Note: the PDK is modified. The flow below ran on IHP SG13G2 with a modified .lib file, in which the cells' delays, pin capacitances and power were randomly rescaled. The results are therefore not those of the original IHP SG13G2. The other PDK files (.lef, .gds, wire RC) are unchanged.

--- src/rtl/rv32i_types.sv ---
// Shared mp3 types used by the memory-side cache arbiter.
package rv32i_types;

    typedef enum logic [1:0] {
        IDLE    = 2'd0,
        SERVE_I = 2'd1,
        SERVE_D = 2'd2
    } cache_arb_state_t;

    typedef enum logic {
        GNT_I = 1'b0,
        GNT_D = 1'b1
    } grant_t;

endpackage

--- src/rtl/cache_arbiter.sv ---
// Round-robin arbiter sharing one cacheline memory port between I-cache and D-cache.
// The winner's address/data/direction are latched for the whole transaction and the
// response is steered back to the granted requester only.
module cache_arbiter
    import rv32i_types::*;
#(
    parameter int unsigned ADDR_W = 32,
    parameter int unsigned LINE_W = 256
) (
    input  logic              clk,
    input  logic              rst,

    input  logic              i_read,
    input  logic [ADDR_W-1:0] i_address,
    output logic [LINE_W-1:0] i_rdata,
    output logic              i_resp,

    input  logic              d_read,
    input  logic              d_write,
    input  logic [ADDR_W-1:0] d_address,
    input  logic [LINE_W-1:0] d_wdata,
    output logic [LINE_W-1:0] d_rdata,
    output logic              d_resp,

    output logic              mem_read,
    output logic              mem_write,
    output logic [ADDR_W-1:0] mem_address,
    output logic [LINE_W-1:0] mem_wdata,
    input  logic [LINE_W-1:0] mem_rdata,
    input  logic              mem_resp
);

    cache_arb_state_t  state_q, state_d;
    grant_t            last_grant_q, last_grant_d;
    logic [ADDR_W-1:0] addr_q, addr_d;
    logic [LINE_W-1:0] wdata_q, wdata_d;
    logic              write_q, write_d;

    logic              d_pending;
    logic              pick_d;

    // State and transaction latches; reset abandons any in-flight transaction.
    always_ff @(posedge clk) begin
        if (rst) begin
            state_q      <= IDLE;
            last_grant_q <= GNT_I;
            addr_q       <= '0;
            wdata_q      <= '0;
            write_q      <= 1'b0;
        end else begin
            state_q      <= state_d;
            last_grant_q <= last_grant_d;
            addr_q       <= addr_d;
            wdata_q      <= wdata_d;
            write_q      <= write_d;
        end
    end

    // Next-state: grant only from IDLE, return to IDLE on the adaptor response.
    always_comb begin
        state_d      = state_q;
        last_grant_d = last_grant_q;
        addr_d       = addr_q;
        wdata_d      = wdata_q;
        write_d      = write_q;

        d_pending = d_read | d_write;
        // D wins when alone, or on a tie when I was granted last.
        pick_d    = d_pending & (~i_read | (last_grant_q == GNT_I));

        unique case (state_q)
            IDLE: begin
                if (i_read | d_pending) begin
                    if (pick_d) begin
                        state_d      = SERVE_D;
                        last_grant_d = GNT_D;
                        addr_d       = d_address;
                        wdata_d      = d_wdata;
                        // read+write together is illegal; treated as a write.
                        write_d      = d_write;
                    end else begin
                        state_d      = SERVE_I;
                        last_grant_d = GNT_I;
                        addr_d       = i_address;
                        write_d      = 1'b0;
                    end
                end
            end
            SERVE_I: begin
                if (mem_resp) state_d = IDLE;
            end
            SERVE_D: begin
                if (mem_resp) state_d = IDLE;
            end
            default: state_d = IDLE;
        endcase
    end

    // Outputs: memory side from latches only, response side gated by state and mem_resp.
    always_comb begin
        mem_read    = 1'b0;
        mem_write   = 1'b0;
        mem_address = addr_q;
        mem_wdata   = wdata_q;
        i_resp      = 1'b0;
        d_resp      = 1'b0;
        i_rdata     = '0;
        d_rdata     = '0;

        unique case (state_q)
            SERVE_I: begin
                mem_read = 1'b1;
                if (mem_resp) begin
                    i_resp  = 1'b1;
                    i_rdata = mem_rdata;
                end
            end
            SERVE_D: begin
                mem_read  = ~write_q;
                mem_write = write_q;
                if (mem_resp) begin
                    d_resp  = 1'b1;
                    d_rdata = mem_rdata;
                end
            end
            default: ;
        endcase
    end

endmodule

--- config.mk ---
export PLATFORM = ihp-sg13g2
export DESIGN_NAME = cache_arbiter
export DESIGN_NICKNAME = d
export VERILOG_FILES = /design/src/rtl/rv32i_types.sv /design/src/rtl/cache_arbiter.sv
export SDC_FILE = /design/constraint.sdc
export NUM_CORES = 1
export LEC_CHECK = 0
export BUFFER_PORTS_ARGS = -buffer_cell sg13g2_buf_2
export CAP_MARGIN = 30
export CORE_AREA = 18 18 451 454
export CTS_CLUSTER_DIAMETER = 100
export CTS_CLUSTER_SIZE = 6
export DETAILED_ROUTE_END_ITERATION = 12
export DIE_AREA = 0 0 469 472
export LIB_FILES = /design/modified/sg13g2_stdcell_typ_1p20V_25C.lib
export PLACE_DENSITY = 0.47
export SLEW_MARGIN = 30
export SYNTH_ARGS = -nofsm -noshare
export SYNTH_HDL_FRONTEND = slang
export SYNTH_SLANG_ARGS = --single-unit
--- constraint.sdc ---
create_clock -name clk -period 1.65 [get_ports clk]
set_input_delay 0.2475 -clock clk [delete_from_list [all_inputs] [get_ports clk]]
set_output_delay 0.2475 -clock clk [all_outputs]
set_load 0.1 [all_outputs]
--- ihp-sg13g2_excerpts/config.mk ---
# From ihp-sg13g2/config.mk (excerpt)
# The design's config.mk overrides what is set with ?=.
export DONT_USE_CELLS += \
sg13g2_lgcp_1 \
sg13g2_sighold \
sg13g2_slgcp_1 \
sg13g2_dfrbp_2
export CORE_MARGIN ?= 17.5
export PLACE_DENSITY ?= 0.65
export MIN_ROUTING_LAYER    ?= Metal2
export MAX_ROUTING_LAYER    ?= Metal5
--- ihp-sg13g2_excerpts/tech.lef ---
# From ihp-sg13g2/lef/sg13g2_tech.lef (excerpt)
LAYER Metal1
  TYPE ROUTING ;
  DIRECTION HORIZONTAL ;
  PITCH 0.42 ;
  WIDTH 0.16 ;
END Metal1
LAYER Metal2
  TYPE ROUTING ;
  DIRECTION VERTICAL ;
  PITCH 0.48 ;
  WIDTH 0.20 ;
END Metal2
LAYER Metal3
  TYPE ROUTING ;
  DIRECTION HORIZONTAL ;
  PITCH 0.42 ;
  WIDTH 0.20 ;
END Metal3
LAYER Metal4
  TYPE ROUTING ;
  DIRECTION VERTICAL ;
  PITCH 0.48 ;
  WIDTH 0.20 ;
END Metal4
LAYER Metal5
  TYPE ROUTING ;
  DIRECTION HORIZONTAL ;
  PITCH 0.42 ;
  WIDTH 0.20 ;
END Metal5
# From ihp-sg13g2/lef/sg13g2_stdcell.lef (excerpt)
SITE CoreSite
  CLASS CORE ;
  SIZE 0.48 BY 3.78 ;
END CoreSite
--- ihp-sg13g2_excerpts/setRC.tcl ---
# From ihp-sg13g2/setRC.tcl (excerpt)
# kohm/um and pF/um, for estimates until the routed wires are extracted.
set_layer_rc -layer Metal2 -resistance 2.53519E-03 -capacitance 1.69121E-04
set_layer_rc -layer Metal3 -resistance 1.54329E-03 -capacitance 1.82832E-04
set_layer_rc -layer Metal4 -resistance 6.31424E-04 -capacitance 1.66454E-04
set_layer_rc -layer Metal5 -resistance 6.84051E-04 -capacitance 8.57431E-05
set_wire_rc -signal -resistance 2.07259E-03 -capacitance 1.73072E-04
set_wire_rc -clock -resistance 2.48603E-03 -capacitance 1.44812E-04
--- ihp-sg13g2_excerpts/modified/cells.lib ---
/* modified .lib: these are not the original PDK's values */
/* Excerpt of the modified library that the flow read. It holds, for a selection of cell families,
   the type with the most total area after synthesis of run 1. Some cells of the worst setup path
   after synthesis of run 1 are included. Some of that path's arcs have their delay table, with only
   the index points near the path's slews and loads. Further tables are examples, with their first
   few index points only. Everything else is left out. */
/* /design/modified/sg13g2_stdcell_typ_1p20V_25C.lib (modified) */
library (sg13g2_stdcell_typ_1p20V_25C) {
  delay_model : table_lookup;
  capacitive_load_unit (1,pf);
  leakage_power_unit : "1pW";
  time_unit : "1ns";
  voltage_unit : "1V";
  input_threshold_pct_fall : 50;
  input_threshold_pct_rise : 50;
  nom_voltage : 1.2;
  output_threshold_pct_fall : 50;
  output_threshold_pct_rise : 50;
  slew_lower_threshold_pct_fall : 20;
  slew_lower_threshold_pct_rise : 20;
  slew_upper_threshold_pct_fall : 80;
  slew_upper_threshold_pct_rise : 80;
  power_lut_template (POWER_7x7ds1) {
    variable_1 : input_transition_time;
    variable_2 : total_output_net_capacitance;
  }
  lu_table_template (TIMING_DELAY_7x7ds1) {
    variable_1 : input_net_transition;
    variable_2 : total_output_net_capacitance;
  }
  power_lut_template (passive_POWER_7x1ds1) {
    variable_1 : input_transition_time;
  }
  cell (sg13g2_a21oi_2) {
    area : 14.5152;
    cell_leakage_power : 412.103;
    pin (Y) {
      direction : "output";
      function : "!((A1*A2)+B1)";
      max_capacitance : 0.6;
      timing () {
        related_pin : "A1";
        timing_sense : negative_unate;
        timing_type : combinational;
        cell_rise (TIMING_DELAY_7x7ds1) {
          index_1 ("0.0186, 0.0966, 0.174");
          index_2 ("0.001, 0.0468, 0.078");
          values ( \
            "0.0439699, 0.183876, 0.277072", \
            "0.0693168, 0.21722, 0.31089", \
            "0.0826468, 0.245162, 0.34001" \
          );
        }
      }
      internal_power () {
        related_pin : "B1";
        rise_power (POWER_7x7ds1) {
          index_1 ("0.0186, 0.0966, 0.174");
          index_2 ("0.001, 0.0468, 0.078");
          values ( \
            "0.0044445, 0.00546698, 0.00538365", \
            "0.00443076, 0.00502472, 0.00497176", \
            "0.00489998, 0.00477973, 0.00492711" \
          );
        }
      }
    }
    pin (A1) {
      direction : "input";
      capacitance : 0.00738256;
    }
    pin (A2) {
      direction : "input";
      capacitance : 0.00772196;
    }
    pin (B1) {
      direction : "input";
      capacitance : 0.00716294;
    }
  }
  cell (sg13g2_and2_1) {
    area : 9.072;
    cell_leakage_power : 227.056;
    pin (X) {
      direction : "output";
      function : "(A*B)";
      max_capacitance : 0.3;
      timing () {
        related_pin : "B";
        timing_sense : positive_unate;
        timing_type : combinational;
        cell_rise (TIMING_DELAY_7x7ds1) {
          index_1 ("0.0186, 0.0966, 0.174");
          index_2 ("0.001, 0.0234, 0.039, 0.0648, 0.108, 0.18");
          values ( \
            "0.0524397, 0.103383, 0.13564, 0.188636, 0.277169, 0.424754", \
            "0.0753187, 0.126846, 0.159144, 0.212162, 0.300809, 0.448262", \
            "0.0909164, 0.143331, 0.175671, 0.228785, 0.317303, 0.464922" \
          );
        }
      }
      internal_power () {
        related_pin : "B";
        rise_power (POWER_7x7ds1) {
          index_1 ("0.0186, 0.0966");
          index_2 ("0.001, 0.0234, 0.039");
          values ( \
            "0.00834359, 0.00877333, 0.00877584", \
            "0.00808036, 0.00846505, 0.00856791" \
          );
        }
      }
    }
    pin (A) {
      direction : "input";
      capacitance : 0.00345788;
    }
    pin (B) {
      direction : "input";
      capacitance : 0.00344912;
    }
  }
  cell (sg13g2_buf_4) {
    area : 14.5152;
    pin (X) {
      direction : "output";
      function : "A";
      max_capacitance : 1.2;
      timing () {
        related_pin : "A";
        timing_sense : positive_unate;
        timing_type : combinational;
        cell_rise (TIMING_DELAY_7x7ds1) {
          index_1 ("0.0186, 0.0966");
          index_2 ("0.0936, 0.156, 0.2592");
          values ( \
            "0.0849538, 0.110487, 0.152144", \
            "0.109825, 0.135225, 0.176972" \
          );
        }
      }
    }
    pin (A) {
      direction : "input";
      capacitance : 0.00388726;
    }
  }
  cell (sg13g2_buf_8) {
    area : 23.5872;
    cell_leakage_power : 1662.46;
    pin (X) {
      direction : "output";
      function : "A";
      max_capacitance : 2.4;
      timing () {
        related_pin : "A";
        timing_sense : positive_unate;
        timing_type : combinational;
        cell_rise (TIMING_DELAY_7x7ds1) {
          index_1 ("0.0186, 0.0966");
          index_2 ("0.001, 0.1872");
          values ( \
            "0.0324048, 0.0746524", \
            "0.0543335, 0.0972631" \
          );
        }
      }
    }
    pin (A) {
      direction : "input";
      capacitance : 0.00899407;
    }
  }
  cell (sg13g2_dfrbpq_1) {
    area : 48.9888;
    cell_leakage_power : 888.298;
    pin (Q) {
      direction : "output";
      function : "IQ";
      max_capacitance : 0.3;
      timing () {
        related_pin : "CLK";
        timing_sense : non_unate;
        timing_type : rising_edge;
        cell_rise (TIMING_DELAY_7x7ds1) {
          index_1 ("0.0186, 0.0966");
          index_2 ("0.001, 0.0234, 0.039");
          values ( \
            "0.128176, 0.181676, 0.217195", \
            "0.158984, 0.212956, 0.24857" \
          );
        }
      }
    }
    pin (CLK) {
      direction : "input";
      capacitance : 0.00312974;
      internal_power () {
        rise_power (passive_POWER_7x1ds1) {
          index_1 ("0.0186, 0.0966");
          values ( \
            "0.0107154, 0.0103407" \
          );
        }
      }
    }
    pin (D) {
      direction : "input";
      capacitance : 0.00160417;
    }
    pin (RESET_B) {
      direction : "input";
      capacitance : 0.00574793;
    }
    ff (IQ,IQN) {
      clear : "RESET_B'";
      clocked_on : "CLK";
      next_state : "D";
    }
  }
  cell (sg13g2_inv_1) {
    area : 5.4432;
    cell_leakage_power : 88.8345;
    pin (Y) {
      direction : "output";
      function : "!(A)";
      max_capacitance : 0.3;
      timing () {
        related_pin : "A";
        timing_sense : negative_unate;
        timing_type : combinational;
        cell_rise (TIMING_DELAY_7x7ds1) {
          index_1 ("0.0186, 0.0966");
          index_2 ("0.001, 0.0234, 0.039");
          values ( \
            "0.0199478, 0.08235, 0.124293", \
            "0.0386384, 0.123558, 0.167172" \
          );
        }
      }
    }
    pin (A) {
      direction : "input";
      capacitance : 0.0030395;
    }
  }
  cell (sg13g2_mux2_1) {
    area : 18.144;
    cell_leakage_power : 559.19;
    pin (X) {
      direction : "output";
      function : "(!S*A0)+(S*A1)";
      max_capacitance : 0.3;
      timing () {
        related_pin : "A0";
        timing_sense : positive_unate;
        timing_type : combinational;
        cell_rise (TIMING_DELAY_7x7ds1) {
          index_1 ("0.0186, 0.0966");
          index_2 ("0.001, 0.0234, 0.039");
          values ( \
            "0.0699862, 0.132546, 0.171869", \
            "0.101446, 0.1643, 0.203709" \
          );
        }
      }
    }
    pin (A0) {
      direction : "input";
      capacitance : 0.00336447;
    }
    pin (A1) {
      direction : "input";
      capacitance : 0.00349038;
    }
    pin (S) {
      direction : "input";
      capacitance : 0.00611088;
    }
  }
  cell (sg13g2_nand2_1) {
    area : 7.2576;
    cell_leakage_power : 183.615;
    pin (Y) {
      direction : "output";
      function : "!(A*B)";
      max_capacitance : 0.3;
      timing () {
        related_pin : "A";
        timing_sense : negative_unate;
        timing_type : combinational;
        cell_rise (TIMING_DELAY_7x7ds1) {
          index_1 ("0.0186, 0.0966, 0.174");
          index_2 ("0.001, 0.0234");
          values ( \
            "0.0122677, 0.0469046", \
            "0.023601, 0.069937", \
            "0.0292568, 0.0881863" \
          );
        }
      }
    }
    pin (A) {
      direction : "input";
      capacitance : 0.00328996;
    }
    pin (B) {
      direction : "input";
      capacitance : 0.00339506;
    }
  }
  cell (sg13g2_nor2b_1) {
    area : 9.072;
    pin (Y) {
      direction : "output";
      function : "!(A+!B_N)";
      max_capacitance : 0.3;
      timing () {
        related_pin : "B_N";
        timing_sense : positive_unate;
        timing_type : combinational;
        cell_rise (TIMING_DELAY_7x7ds1) {
          index_1 ("0.0186, 0.0966, 0.174");
          index_2 ("0.001, 0.0234");
          values ( \
            "0.0496045, 0.140207", \
            "0.072746, 0.16352", \
            "0.0876224, 0.178521" \
          );
        }
      }
    }
    pin (A) {
      direction : "input";
      capacitance : 0.00312812;
    }
    pin (B_N) {
      direction : "input";
      capacitance : 0.00242455;
    }
  }
  cell (sg13g2_nor2b_2) {
    area : 12.7008;
    cell_leakage_power : 275.979;
    pin (Y) {
      direction : "output";
      function : "!(A+!B_N)";
      max_capacitance : 0.6;
    }
    pin (A) {
      direction : "input";
      capacitance : 0.00606867;
    }
    pin (B_N) {
      direction : "input";
      capacitance : 0.0028681;
    }
  }
  cell (sg13g2_o21ai_1) {
    area : 9.072;
    cell_leakage_power : 317.866;
    pin (Y) {
      direction : "output";
      function : "!((A1+A2)*B1)";
      max_capacitance : 0.3;
      timing () {
        related_pin : "A1";
        timing_sense : negative_unate;
        timing_type : combinational;
        cell_rise (TIMING_DELAY_7x7ds1) {
          index_1 ("0.0186, 0.0966, 0.174");
          index_2 ("0.001, 0.0234, 0.039");
          values ( \
            "0.0401049, 0.134176, 0.19859", \
            "0.057209, 0.153619, 0.218203", \
            "0.0683304, 0.170259, 0.235079" \
          );
        }
      }
    }
    pin (A1) {
      direction : "input";
      capacitance : 0.00468645;
    }
    pin (A2) {
      direction : "input";
      capacitance : 0.00464343;
    }
    pin (B1) {
      direction : "input";
      capacitance : 0.00446139;
    }
  }
  cell (sg13g2_or2_2) {
    area : 10.8864;
    cell_leakage_power : 257.222;
    pin (X) {
      direction : "output";
      function : "(A+B)";
      max_capacitance : 0.6;
      timing () {
        related_pin : "A";
        timing_sense : positive_unate;
        timing_type : combinational;
        cell_rise (TIMING_DELAY_7x7ds1) {
          index_1 ("0.0186, 0.0966, 0.174");
          index_2 ("0.001, 0.0468, 0.078");
          values ( \
            "0.0665774, 0.138187, 0.181841", \
            "0.108122, 0.1805, 0.224137", \
            "0.136502, 0.211023, 0.254588" \
          );
        }
      }
    }
    pin (A) {
      direction : "input";
      capacitance : 0.00277538;
    }
    pin (B) {
      direction : "input";
      capacitance : 0.0025805;
    }
  }
  cell (sg13g2_tiehi) {
    area : 7.2576;
    cell_leakage_power : 134.133;
    pin (L_HI) {
      direction : "output";
      function : "1";
    }
  }
}
The following results are with the modified .lib, not the original.
# --- After elaboration in Yosys (flattened, before gate mapping) ---
# Cells that the tools add are included.
classes:
  n_reduce_logical: 5
  eq_ne: 4
  bitwise: 7
  mux: 15
op_table:
  columns: ["operator", "n"]
  rows:
  - ["256-bit 2-to-1 mux", 3]
  - ["32-bit 2-to-1 mux", 1]
  - ["1-bit 2-to-1 mux", 6]
  - ["2-bit 2-to-1 mux", 3]
  - ["2-bit one-hot mux with 2 select lines", 1]
  - ["2-bit AND reduction", 2]
  - ["1-bit NOT", 3]
  - ["1-bit OR", 3]
  - ["3-bit AND reduction", 1]
  - ["2-bit by 1-bit equality test with 1-bit output, second input constant", 1]
  - ["2-bit equality test, second input constant", 1]
  - ["2-bit zero test", 1]
  - ["2-bit by 1-bit != test with 1-bit output, second input constant", 1]
  - ["2-bit != test, second input constant", 1]
  - ["1-bit one-hot mux with 2 select lines", 1]
  - ["2-bit OR reduction", 1]
  - ["1-bit bitwise AND", 1]
totals:
  word_cells: 36
  out_inout_bits: 804
  regBits: 292
  inputBits: 582

# --- Depth between registers and ports, before layout ---
# Gate-level depths: netlist of run 1.
depth:
  word_depth: 6
  mapped_depth: 8
  mapped_depth_nobuf: 4

# --- Worst setup path before layout of run 1 ---
# No wires, ideal clock.
synth_path:
  path_kind: "flip-flop to output port"
  startpoint: "register state_q[0]"
  endpoint: "output i_rdata[246]"
  n_path_buf: 3
  path_slack_ns: 0.631
  path_stages_with_launch: 7
  arrival_time_ns: 0.772
  t_required_ns: 1.402
  cell_sequence: "dfrbpq_1 -> buf_8 -> nor2b_1 -> and2_1 -> buf_8 -> buf_4 -> and2_1"
synth_between:
  elab_chain_len: 2
synth_rtl:
  columns: ["element", "line", "text"]
  rows:
  - ["start: declaration", "cache_arbiter.sv:33", "cache_arb_state_t state_q, state_d;"]
  - ["start signal: assignment", "cache_arbiter.sv:51", "state_q <= state_d;"]
  - ["2-bit by 1-bit equality test with 1-bit output", "cache_arbiter.sv:110", "unique case (state_q)"]
  - ["256-bit 2-to-1 mux", "cache_arbiter.sv:110", null]
  - ["end: declaration", "cache_arbiter.sv:15", "output logic [LINE_W-1:0] i_rdata,"]
# Every way passes these cells.

# --- Worst setup path after layout of run 1 ---
layout_path:
  startpoint: "register state_q[0]"
  endpoint: "output i_rdata[151]"
# The elaborated chain is that of the path after synthesis.

# --- Cells and area after synthesis of run 1, for the excerpt's cell types ---
synth_cell_usage:
  columns: ["cell", "n", "total_area_um2"]
  rows:
  - ["dfrbpq_1", 292, 14304.7]
  - ["and2_1", 516, 4681.2]
  - ["a21oi_2", 270, 3919.1]
  - ["nand2_1", 345, 2503.9]
  - ["buf_8", 89, 2099.3]
  - ["o21ai_1", 33, 299.4]
  - ["buf_4", 7, 101.6]
  - ["nor2b_2", 2, 25.4]
  - ["mux2_1", 1, 18.1]
  - ["inv_1", 2, 10.9]
  - ["or2_2", 1, 10.9]
  - ["nor2b_1", 1, 9.1]
  - ["tiehi", 1, 7.3]
  - ["other types (16)", 335, 4568.6]
  - ["total", 1895, 32559.4]

# --- Slew, load and delay along the worst setup path after synthesis of run 1 ---
# No wires, ideal clock.
synth_path_start:
  path_kind: "flip-flop to output port"
  launch_clk_at_ns: 0.0000
synth_path_arcs:
  columns: ["cell", "pins", "edges", "in_slew_ns", "load_cap_pF", "arc_delay_ns", "out_arrival_ns"]
  rows:
  - ["dfrbpq_1", "CLK->Q", "rise->rise", 0.0000, 0.0091, 0.1402, 0.1402]
  - ["buf_8", "A->X", "rise->rise", 0.0397, 0.0310, 0.0452, 0.1854]
  - ["nor2b_1", "B_N->Y", "rise->rise", 0.0172, 0.0070, 0.0732, 0.2586]
  - ["and2_1", "B->X", "rise->rise", 0.0522, 0.0091, 0.0809, 0.3396]
  - ["buf_8", "A->X", "rise->rise", 0.0375, 0.0536, 0.0497, 0.3893]
  - ["buf_4", "A->X", "rise->rise", 0.0235, 0.1317, 0.1021, 0.4914]
  - ["and2_1", "B->X", "rise->rise", 0.0841, 0.1000, 0.2806, 0.7720]
synth_capture:
  arrival_time_ns: 0.7720
  t_required_ns: 1.4025
  path_slack_ns: 0.6305

The following results are with the modified .lib, not the original.
==> impl_summary.md, run 1 <==
Power and ir drop
The completed layout was analyzed and its total power is 29700 uW. The power share of the clock group is 35.2%. Net switching is 32.5% of the power.

In this run the power density over the cells is 606 nW/um^2. In this run, the combinational gates consume 29.4% of the power. The cell leakage power is 20.6 uW. In this run the power spent charging and discharging nets is 9670 uW.

The relative contribution of sequential cells to total power is 35.4%. The internal portion of the total power is 20000 uW. The worst-case IR drop observed on VDD is 16500 uV.

Logic synthesis
The post-synthesis average cell area is 17.2 um^2. The multiplexer fraction of the synthesized cell area is 0.0557%. The synthesized-area fraction occupied by and/or/nand/nor cells is 29.3%.

The share of the Yosys chip area taken by registers is 43.9%. After synthesis the netlist holds a flip-flop and latch count of 292. The main combinational cell family by area after synthesis is simple AND/OR/NAND/NOR gates. The area fraction in compound gates after synthesis is 14.4%. The count of yosys warnings during synthesis is 1.

Summing every instance area after synthesis gives 32600 um^2. Counting every instance in the synthesized netlist gives 1895. The unique cell type count in the Yosys netlist is 29. The XOR/XNOR share of the synthesized area is 0%.

Cells and area
The final cell count without fillers is 3747. In the layout the commonest cells are buf_2 (1393), and2_1 (515), nand2_1 (345). The library cell used most frequently in the layout, excluding fill and tap cells, is buf_2. After routing the design area is 49100 um^2. The number of nets in the layout is 4309.

Compared with the post-synthesis result, the final layout area differs by 50.8%. In the final layout, the share of cells above drive strength 1 is 53.5%.

Clock network
The root buffer cell is buf_16. Clock-pin slew was measured on the worst setup and hold paths at 0.01 ns. The number of buffers on the longest clock path is 3.

The clock tree synthesis step divided the H-tree into 3 levels. The clock tree from TritonCTS is built. The buffer count from post-CTS setup fixing is 0. The number of clock buffers added by TritonCTS is 61. For the worst-skew pair, the clock arrives at the later sink with an insertion delay of 0.17 ns. For this design, the sink count on the clock tree is 292.

Floorplan
After floorplanning, the core was divided into 115 placement rows. The die is 469 um wide. The initial utilization of the core area, before any placement, comes to 17.3%. The tap cell count is 0. In this run the count of I/O pins placed on the die edge is 1386. The core box area is 188000 um^2.

The die covers 221000 um^2. The vertical die dimension is 472 um.

Routing
The detail route stage leaves a number of antenna-violating nets equal to 0. After detailed routing, the wire length on Metal2 is 89000 um. The mean number of vias per cell is 5.51. Detailed routing inserted a total of 20700 vias.

In the detailed route, the total length drawn on Metal4 is 19700 um. The number of search-and-repair iterations in the first detailed-routing pass is 5. In the detailed route, the total length drawn on Metal3 is 91300 um. After detailed routing, the average wire length per cell comes to 53.7 um. Summed over all layers, the routed wires come to 201000 um. For this block, the initial DRC count from the detailed router was 1535. The total DRC errors in the routed layout is 0. The highest metal layer carrying signal wires in the routed design is Metal5.

GRT
The remaining global-route overflow is 0. Global routing used 11.2% of the available tracks. Entering global routing, the biggest net connects 9 pins. The global-route wire length before repair is 249000 um. The number of global-route vias before repair was 20800.

The initial antenna violation count is 36.

Timing
The hold violation total from the final report is 0. After routing, the total negative slack on setup checks comes to 0 ns. The shortest period the worst path allows is 1.43 ns.

Setup repair after global routing left no endpoint under its margin. For the pin with the worst max-slew slack, the measured transition is 0.282 ns. The maximum clock frequency is 700 MHz.

The setup clock skew after layout is 0.0173 ns. Setup violations remaining at the end of the flow were counted as 0. The number of slew-limit violations in the final report is 0.

The max-fanout violation count is 0. The worst path uses 86.6% of the clock period. In this run the tightest slew margin relative to its limit is 88.7%.

Flow run
Max-cap violations in this run came to 0.

Setup path
The worst setup path startpoint is state_q[0]. In this run the worst path has a maximum fanout of 8. The cell at the slowest stage of the critical path is dfrbpq_1.

The highest cell delay on the worst timing path is 0.21 ns. Among the stages of the critical path, the cell type that occurs most often is buf_2. The worst setup path is launched from a flip-flop. The arrival time at the worst endpoint is 1.18 ns. STA puts the critical path data required time at 1.40 ns. STA classifies the critical path endpoint as an output port.

In this run the critical register-to-register path is launched from state_q[1]. The critical path goes through nor2b_1 > and2_2 > buf_8 > buf_2 > buf_1 > and2_1 > buf_2. The number of cells on the worst reg-to-reg path is 8.

The startpoint-to-endpoint class of the critical path is flip-flop to output port.

Placement
The half-perimeter wire length after detailed placement is 183000 um. The placer congestion estimate is 0.800. The total of buffers placed on input and output ports is 1385. In this run the cell area measured after placement is 46000 um^2. The cell count after placement is 3664.

Hold path
The source of the worst hold timing path is d_address[17]. Along the worst hold path, the cell count comes to 3. The class of the tightest hold or removal check is input pin to flip-flop.

Run status
The run finished with clean final reports.
## final timing paths
check,end,slack [ns]
max,i_rdata[151],0.22
min,mem_address[17],0.20
max reg2reg,mem_wdata[61],0.60
min reg2reg,mem_wdata[191],0.24
## state kept, by name, indices dropped and copies added (netlist names)
register / cells
mem_wdata: 256
mem_address: 32
state_q: 2
last_grant_q: 1
write_q: 1
## power by group through the flow
stage               sequential, uW  clock [uW]  combinational (uW)
CTS                          10500       10500                8730
finish                       10500       10500                8740
global placement             10600           0                8750
floorplan                    12800           0                4500
detailed placement           10600           0                8720
global route                 10600       10800                9080
## final cells by class
type	count	area, um^2
Tie cell	292	2120
Clock buffer	66	2970
Sequential cell	292	14300
Inverter	3	18.1
Antenna cell	10	54.4
Timing Repair Buffer	1642	15300
Multi-Input combinational cell	1435	14300
Clock inverter	7	56.2
Fill cell	13300	139000
## logic make-up (layout without fill, tap and decap cells)
group / after synthesis / after routing
flip-flops: 292 / 292
other: 1 / 302
multiplexers: 1 / 1
AO/OA/AOI/OAI: 356 / 356
buffers and inverters: 167 / 1718
AND/OR/NAND/NOR: 1078 / 1078
## worst max-delay path, delay by kind of cell (launching register included)
kind | cells | cell delay, ns
flip-flops | 1 | 0.21
AND/OR/NAND/NOR | 3 | 0.38
buffers and inverters | 4 | 0.39
## cells in the mapped netlist, drive strengths merged
cell | count | area share [%]
tiehi | 1 | 0.022
a21oi | 321 | 13
nor2b | 3 | 0.11
nor4 | 1 | 0.067
dfrbpq | 292 | 44
a22oi | 1 | 0.033
and2 | 516 | 14
or2 | 1 | 0.033
nand2 | 546 | 14
nand3b | 1 | 0.039
nor2 | 4 | 0.11
mux2 | 1 | 0.056
nand3 | 2 | 0.056
o21ai | 33 | 0.92
nand2b | 1 | 0.028
nor3 | 3 | 0.11
inv | 3 | 0.056
a21o | 1 | 0.039
buf | 164 | 12
## metal layers
metal / vias to the layer above / track usage (%)
Metal2: 9969 / 23.3
Metal4: 136 / 3.75
Metal5: - / 0.0896
Metal1: 9644 / -
Metal3: 915 / 18.5
## through the flow
step	utilization (%)	worst slack, ns	hold WS, ns
2_1_floorplan	-	0.631	0.231
3_3_place_gp	24.5	0.328	0.233
3_5_place_dp	24.5	0.315	0.233
4_1_cts	26.1	0.0971	0.124
5_1_grt	26.1	0.0455	0.0865
6_report	26.1	0.221	0.200
## repair_timing
item / 4_1_cts / 5_1_grt
hold buffers: 0 / 0
setup endpoints to repair: 0 / 7
gates resized for setup: 0 / 1
No activity file was read; power rests on OpenSTA's default activity.
==> inputs of run 2 (changes only) <==
--- a/config.mk
+++ b/config.mk
@@ -8,12 +8,14 @@
 export BUFFER_PORTS_ARGS = -buffer_cell sg13g2_buf_2
 export CAP_MARGIN = 30
 export CORE_AREA = 18 18 451 454
+export CTS_BUF_LIST = sg13g2_buf_8
 export CTS_CLUSTER_DIAMETER = 100
 export CTS_CLUSTER_SIZE = 6
 export DETAILED_ROUTE_END_ITERATION = 12
 export DIE_AREA = 0 0 469 472
 export LIB_FILES = /design/modified/sg13g2_stdcell_typ_1p20V_25C.lib
 export PLACE_DENSITY = 0.47
+export REMOVE_ABC_BUFFERS = 1
 export SLEW_MARGIN = 30
 export SYNTH_ARGS = -nofsm -noshare
 export SYNTH_HDL_FRONTEND = slang
The following results are with the modified .lib, not the original.
==> run 2 against run 1 <==
Against the previous run:
- clock power fell by 40%
- hold slack got worse by 0.014 ns
- critical path depth did not move
- first-iteration DRC count fell by 33%
- count of clock-buffer cells in the layout rose by 1
- power fell by 14%
- final area fell by 2.2%
- cell count rose by 0.21%
- non-clock buffer count rose by 15
- register-to-register slack improved by 0.03 ns
- highest routed layer unchanged
==> impl_summary.md, run 2 (same netlist as run 1, synthesis figures left out) <==
Routing
The count of vias placed by the detailed router is 19600 (-5.4%). The total DRC errors in the routed layout was 0 (unchanged). The final wirelength is 180000 um (-10%).

The number of search-and-repair iterations in the first detailed-routing pass is 4 (-1). The initial detailed-routing violation count is 1029 (-33%). The mean number of vias per cell is 5.21 (-5.6%). The detailed-routed wire length on Metal3 is 97100 um (+6.4%). The Metal2 layer wirelength in the final routing came to 74000 um (-17%). The post-detailed-route count of antenna-violating nets is 0 (unchanged). The length of routed Metal4 wiring is 3840 um (-81%). The detail-routed net length per standard cell is 48.0 um (-11%).

Timing
The maximum clock frequency is 688 MHz (-1.6%). The setup clock skew after layout is 0.0149 ns (-0.00240 ns). The number of setup violations in the final report is 0 (unchanged).

The shortest period the worst path allows is 1.45 ns (+0.0238 ns). The post-layout worst setup margin came to 0.197 ns (-0.0238 ns). The number of slew-limit violations in the final report was 0 (unchanged). The max-fanout violation count is 0 (unchanged).

The final total negative setup slack is 0 ns (unchanged). The hold violation total from the final report came to 0 (unchanged). The relative max-transition margin is 86.5% (-2.2 points). The transition time at the pin with the least slew margin came to 0.338 ns (+0.0562 ns).

The portion of the clock cycle consumed by the worst path in the final layout is 88.1% (+1.4 points). Setup repair after global routing left no endpoint under its margin.

GRT
The initial antenna violation count was 5 (-86%). The pin count of the biggest net entering global routing was 9 (unchanged). The all-layer global routing usage is 10.1% (-1.2 points). The global-route wire length before repair is 226000 um (-9.1%). The number of global-route vias before repair came to 20900 (+0.57%). The remaining global-route overflow is 0 (unchanged).

Floorplan
The die width is 469 um (unchanged). The area enclosed by the die boundary is 221000 um^2 (unchanged). The number of placed I/O pins is 1386 (unchanged).

The vertical die dimension is 472 um (unchanged). The tap cell count is 0 (unchanged). The effective utilization at floorplan was 17.3% (unchanged). The core box area is 188000 um^2 (unchanged).

The number of standard-cell rows in the floorplan came to 115 (unchanged).

Cells and area
The number of nets in the layout is 4325 (+0.37%). The number of flip-flops under the largest register name came to 256 (unchanged). The relative area change from synthesis to final layout is 47.5%. The share of post-route cells with drive strength above 1 came to 53.7% (+0.21 points). The final cell count without fillers is 3755 (+0.21%). In the layout the commonest cells are buf_2 (1390), and2_1 (516), nand2_1 (345). The final design utilization came to 25.5% (-0.57 points). The library cell used most frequently in the layout, excluding fill and tap cells, is buf_2. The number of filler cells placed in the layout is 13300 (+0.22%).

Setup path
The startpoint of the lowest-slack register-to-register path is state_q[0]. The number of cells on the worst reg-to-reg path is 7 (-1). The instance count on the critical path is 7 (unchanged). STA classifies the critical path startpoint as a flip-flop. The kind of cell with the highest combined delay along the critical path is simple AND/OR/NAND/NOR gates. The cell at the slowest stage of the critical path is and2_1. The buffering stage count on the worst path with inverters included is 4 (unchanged). The worst register-to-register path ends at mem_wdata[222]. The maximum net fanout on the critical path is 8 (unchanged). The arrival time at the worst endpoint is 1.21 ns (+0.03 ns). The highest cell delay on the worst timing path is 0.21 ns (about the same). The worst reg-to-reg setup slack came to 0.63 ns (+0.03 ns). The required time of the critical path is 1.40 ns (about the same). The critical path endpoint category is an output port. Walking the worst path, the cells encountered are nor2b_2 > and2_1 > buf_2 > buf_1 > buf_1 > and2_1 > buf_2. The startpoint-to-endpoint class of the critical path is flip-flop to output port.

Clock network
The CTS buffer count is 62 (+1.6%). The maximum level of the CTS H-tree is 3 (unchanged). The number of cells upsized or downsized after cts was 0 (unchanged). The number of hold buffers added after CTS was 0 (unchanged).

The buffer count from post-CTS setup fixing came to 0 (unchanged). The clock latency reported for the late side of the worst-skew pair is 0.19 ns (+0.02 ns). TritonCTS built the clock tree.

The tree is rooted in a buf_8. The clock-pin slew of the registers on the worst-case setup and hold paths is 0.02 ns (about the same). The number of clock sinks seen by CTS is 292 (unchanged).

The number of buffers on the longest clock path is 3 (unchanged).

Run status
The run finished with clean final reports.

Placement
The half-perimeter wire length after detailed placement is 163000 um (-11%). The total of buffers placed on input and output ports was 1385 (unchanged). The cell count after placement came to 3679 (+0.41%).

The placer congestion estimate is 0.697 (-13%). The worst slack at placement is 0.355 ns (+0.0394 ns).

Power and ir drop
The power per standard cell area is 531 nW/um^2 (-12%). The largest voltage drop on the vdd net is 30200 uV (+83%). The total power of the final layout came to 25500 uW (-14%). The cell leakage power is 20.7 uW (+0.55%).

Flow run
The number of max-cap violations is 0 (unchanged).

Hold path
The worst hold path begins at d_address[7]. The cell depth of the worst hold path is 3 (unchanged). The path with the worst hold slack has its endpoint at mem_address[7]. The class of the tightest hold or removal check is input pin to flip-flop.
run 2: cell count changes in the layout (fill, tap and decap cells not counted), moves of 2 or more:
| cell | previous run | this run |
|---|---|---|
| buf_4 | 6 | 14 |
| buf_8 | 51 | 129 |
| buf_16 | 65 | 0 |
| buf_2 | 1393 | 1390 |
| antennanp | 10 | 1 |
| buf_1 | 193 | 191 |
run 2: layout make-up:
type | instances | area, um^2 | share of cell area (%)
repair buffers | 1657 | 15700 | 32.6
flip-flops and latches | 292 | 14300 | 29.8
multi-input cells | 1435 | 14300 | 29.7
tie cells | 292 | 2120 | 4.41
clock buffers | 67 | 1580 | 3.29
clock inverters | 8 | 65.3 | 0.136
inverters | 3 | 18.1 | 0.0378
diodes | 1 | 5.44 | 0.0113
run 2: per-stage QoR:
step	hold WS [ns]	area, um^2
after global placement	0.232	46400
final	0.186	48000
after detailed placement	0.233	46400
after global routing	0.106	48000
after floorplan	0.226	30700
after CTS	0.146	48000
run 2: worst reg2reg max path, stage delays in order, from the launching register on:
cell	delay (ns)
dfrbpq_1	0.19
nor2_2	0.08
nand3_1	0.28
buf_2	0.11
buf_1	0.05
buf_1	0.10
nand2_1	0.04
a21oi_2	0.05
run 2: worst max-delay path by stage:
stage | start | to | slack [ns]
after floorplan | d_write | mem_wdata[215] | -3.76
after global placement | mem_resp | d_rdata[245] | 0.36
after detailed placement | mem_resp | d_rdata[245] | 0.35
after CTS | state_q[1] | d_rdata[245] | 0.14
after global routing | state_q[1] | d_rdata[245] | 0.08
final | state_q[1] | d_rdata[245] | 0.20
run 2: power by group:
part / total, uW / internal, uW / switching (uW)
Sequential: 10500 / 10200 / 303
Combinational: 8690 / 2290 / 6390
Clock: 6300 / 3960 / 2320
Total: 25500 / 16500 / 9020
run 2: routing by layer:
metal | GRT usage, % | share of wire (%) | up-vias
Metal1 | - | - | 9658
Metal2 | 18.6 | 41 | 9350
Metal3 | 20.1 | 54 | 438
Metal4 | 0.368 | 2.1 | 105
Metal5 | 0.923 | 2.8 | -
==> inputs of run 3 (changes only) <==
--- a/config.mk
+++ b/config.mk
@@ -5,16 +5,18 @@
 export SDC_FILE = /design/constraint.sdc
 export NUM_CORES = 1
 export LEC_CHECK = 0
+export ABC_AREA = 1
 export BUFFER_PORTS_ARGS = -buffer_cell sg13g2_buf_2
 export CAP_MARGIN = 30
-export CORE_AREA = 18 18 451 454
+export CORE_AREA = 18 18 456 459
 export CTS_BUF_LIST = sg13g2_buf_8
 export CTS_CLUSTER_DIAMETER = 100
 export CTS_CLUSTER_SIZE = 6
 export DETAILED_ROUTE_END_ITERATION = 12
-export DIE_AREA = 0 0 469 472
+export DIE_AREA = 0 0 474 477
 export LIB_FILES = /design/modified/sg13g2_stdcell_typ_1p20V_25C.lib
-export PLACE_DENSITY = 0.47
+export MAX_ROUTING_LAYER = Metal4
+export PLACE_DENSITY = 0.45
 export REMOVE_ABC_BUFFERS = 1
 export SLEW_MARGIN = 30
 export SYNTH_ARGS = -nofsm -noshare
The following results are with the modified .lib, not the original.
==> run 3 against run 2 <==
Against the previous run:
- core utilization decreased by 0.65 points
- first-iteration DRC count increased by 28%
- fmax increased by 0.14%
- power increased by 12%
- critical endpoint is now i_rdata[77]
==> impl_summary.md, run 3 <==
Run status
The run finished with clean final reports.

Timing
The max-fanout violation count is 0 (unchanged). The relative max-transition margin is 86.4% (-0.14 points). Setup repair after global routing left no endpoint under its margin. The transition time at the pin with the least slew margin came to 0.342 ns (+0.00339 ns).

The shortest period the worst path allows is 1.45 ns (-0.00204 ns). The hold violation total from the final report is 0 (unchanged). The number of setup violations in the final report is 0 (unchanged). The maximum clock frequency is 689 MHz (+0.14%). The setup clock skew after layout is 0.00715 ns (-0.00773 ns). The number of slew-limit violations in the final report is 0 (unchanged). The portion of the clock cycle consumed by the worst path in the final layout is 87.9% (-0.12 points).

The post-layout worst setup margin came to 0.199 ns (+0.00204 ns).

Floorplan
The vertical die dimension is 477 um (+1.1%). The core box area is 192000 um^2 (+2.1%). The die width is 474 um (+1.1%).

The number of placed I/O pins came to 1386 (unchanged). The number of standard-cell rows in the floorplan was 116 (+0.87%). The tap cell count is 0 (unchanged). The area enclosed by the die boundary is 226000 um^2 (+2.1%).

The effective utilization at floorplan is 16.3% (-0.98 points).

Cells and area
The number of flip-flops under the largest register name was 256 (unchanged). The number of nets in the layout was 4687 (+8.4%). The relative area change from synthesis to final layout is 52.4%. The final design utilization is 24.9% (-0.65 points). The share of post-route cells with drive strength above 1 is 36.3% (-17 points). In the layout the commonest cells are buf_2 (1368), nor2_1 (547), nand2b_1 (322). The number of filler cells placed in the layout is 13900 (+5.0%).

The commonest non-fill, non-tap cell in the layout is buf_2.

Setup path
In this design, the largest share of critical-path delay is due to buffers and inverters. The worst setup path is captured at an output port. The buffering stage count on the worst path with inverters included came to 6 (+2).

By instance count, the cell type seen most on the critical path is buf_1. The number of cells on the worst reg-to-reg path came to 8 (+1). The maximum net fanout on the critical path came to 8 (unchanged).

STA classifies the critical path startpoint as a flip-flop. The worst register-to-register path ends at mem_wdata[104]. The highest cell delay on the worst timing path is 0.17 ns (-0.04 ns). The required time of the critical path was 1.40 ns (about the same). The startpoint-to-endpoint class of the critical path is flip-flop to output port. The critical path goes through inv_2 > nand2_1 > nor2_2 > inv_2 > buf_1 > buf_1 > nor2_1 > buf_1 > buf_4. The cell at the slowest stage of the critical path is dfrbpq_1. In this run the critical register-to-register path is launched from state_q[1]. The arrival time at the worst endpoint is 1.20 ns (about the same). The worst reg-to-reg setup slack was 0.69 ns (+0.06 ns).

Routing
The post-detailed-route count of antenna-violating nets is 0 (unchanged). The count of vias placed by the detailed router was 21100 (+8.0%). The total DRC errors in the routed layout is 0 (unchanged). The final wirelength is 203000 um (+13%). The mean number of vias per cell came to 5.06 (-2.8%). The detail-routed net length per standard cell is 48.8 um (+1.7%).

The initial detailed-routing violation count came to 1312 (+28%). The number of search-and-repair iterations in the first detailed-routing pass is 5 (+1).

GRT
The remaining global-route overflow is 0 (unchanged). The all-layer global routing usage came to 15.3% (+5.2 points). The pin count of the biggest net entering global routing is 9 (unchanged).

The initial antenna violation count was 60 (+55). The number of global-route vias before repair was 21500 (+2.7%). The global-route wire length before repair is 252000 um (+11%).

Hold path
In this run the worst hold path is classified as input pin to flip-flop. The worst hold path terminates at last_grant_q. The worst hold path begins at rst. The cell depth of the worst hold path is 2 (-1).

Logic synthesis
The sequential-to-total area share from yosys stat was 45.6% (+1.7 points). The post-synthesis average cell area was 13.9 um^2 (-19%). The dominant cell type by area after synthesis is dfrbpq_1. Counting instances in the post-synthesis netlist gives the leading cell types as nor2_1 (547), nand2b_1 (322), dfrbpq_1 (292). Yosys attributes the largest share of cell area to dfrbpq_1 (46%), nor2_1 (13%), nand2b_1 (9.3%). The count of yosys warnings during synthesis was 1 (unchanged).

The cell count after synthesis is 2258 (+19%). The total of flip-flops plus latches after synthesis was 292 (unchanged). The unique cell type count in the Yosys netlist came to 18 (-38%). The top-area cell type share of the netlist area is 45.6% (+1.7 points). Yosys instantiated no cell more often than nor2_1. Among all flip-flop cells after synthesis, the most frequent one is dfrbpq_1. The post-synthesis instance area is 31400 um^2 (-3.7%).

Clock network
The root buffer cell is buf_8. The number of clock sinks seen by CTS was 292 (unchanged). The number of hold buffers added after CTS is 0 (unchanged).

The clock tree from TritonCTS is built. The maximum level of the CTS H-tree was 3 (unchanged). The number of buffers on the longest clock path was 3 (unchanged).

The CTS buffer count is 59 (-4.8%). The number of cells upsized or downsized after cts was 0 (unchanged). The clock-pin slew of the registers on the worst-case setup and hold paths is 0.02 ns (about the same). The clock latency reported for the late side of the worst-skew pair is 0.18 ns (about the same). The buffer count from post-CTS setup fixing came to 0 (unchanged).

Power and ir drop
The total power of the final layout is 28600 uW (+12%). The largest voltage drop on the vdd net is 11500 uV (-62%). The cell leakage power came to 21.1 uW (+1.7%). The power per standard cell area is 598 nW/um^2 (+13%).

Placement
The worst slack at placement is 0.277 ns (-0.0775 ns). The half-perimeter wire length after detailed placement was 186000 um (+14%). The total of buffers placed on input and output ports is 1385 (unchanged).

The placer congestion estimate is 0.897 (+29%).

Flow run
The number of max-cap violations is 0 (unchanged).
-- run 3: layer usage --
metal / wire [um] / GRT usage [%] / vias to the layer above
Metal4: 5560 / 0.285 / 0
Metal2: 85300 / 21.4 / 10100
Metal5: 0 / - / -
Metal1: - / - / 10500
Metal3: 113000 / 22.4 / 541
-- run 3: kinds of logic (layout without fill, tap and decap cells) --
| family | count (synthesis) | count (layout) | synth area share (%) |
|---|---|---|---|
| AOI/OAI and AO/OA | 258 | 258 | 7.47 |
| and+or+nand+nor | 1273 | 1273 | 33.3 |
| other | 1 | 351 | 0.0231 |
| buffers and inverters | 434 | 1998 | 13.6 |
| DFF | 292 | 292 | 45.6 |
-- run 3: area by class of cell --
cell class / count / area (um^2) / area share (%)
Timing Repair Buffer: 1662 / 15300 / 31.9
Sequential cell: 292 / 14300 / 29.9
Multi-Input combinational cell: 1531 / 12800 / 26.7
Tie cell: 292 / 2120 / 4.43
Clock buffer: 65 / 1530 / 3.21
Inverter: 267 / 1460 / 3.06
Antenna cell: 59 / 321 / 0.672
Clock inverter: 4 / 29.0 / 0.0607
-- run 3: power by group --
part | internal, uW | switching [uW]
logic | 3380 | 8100
registers | 10600 | 336
clock network | 3830 | 2290
-- run 3: metrics by stage --
stage                     std cells  instance area [um^2]  setup TNS, ns  hold WS [ns]
after floorplan                2382                 30700       -2073.25         0.228
after global routing           4171                 47800              0         0.128
after global placement         4043                 45900              0         0.237
final                          4172                 47800              0         0.171
after detailed placement       4044                 45900              0         0.238
after CTS                      4113                 47500              0         0.147
-- run 3: how the worst max path moves through the flow --
| stage | start | endpoint | slack [ns] | cells after the start |
|---|---|---|---|---|
| after floorplan | d_read | mem_wdata[0] | -5.93 | 5 |
| after global placement | mem_resp | i_rdata[77] | 0.29 | 9 |
| after detailed placement | mem_resp | i_rdata[77] | 0.28 | 9 |
| after global routing | state_q[1] | i_rdata[77] | 0.10 | 9 |
| final | state_q[1] | i_rdata[77] | 0.20 | 9 |
| after CTS | state_q[1] | i_rdata[77] | 0.16 | 9 |
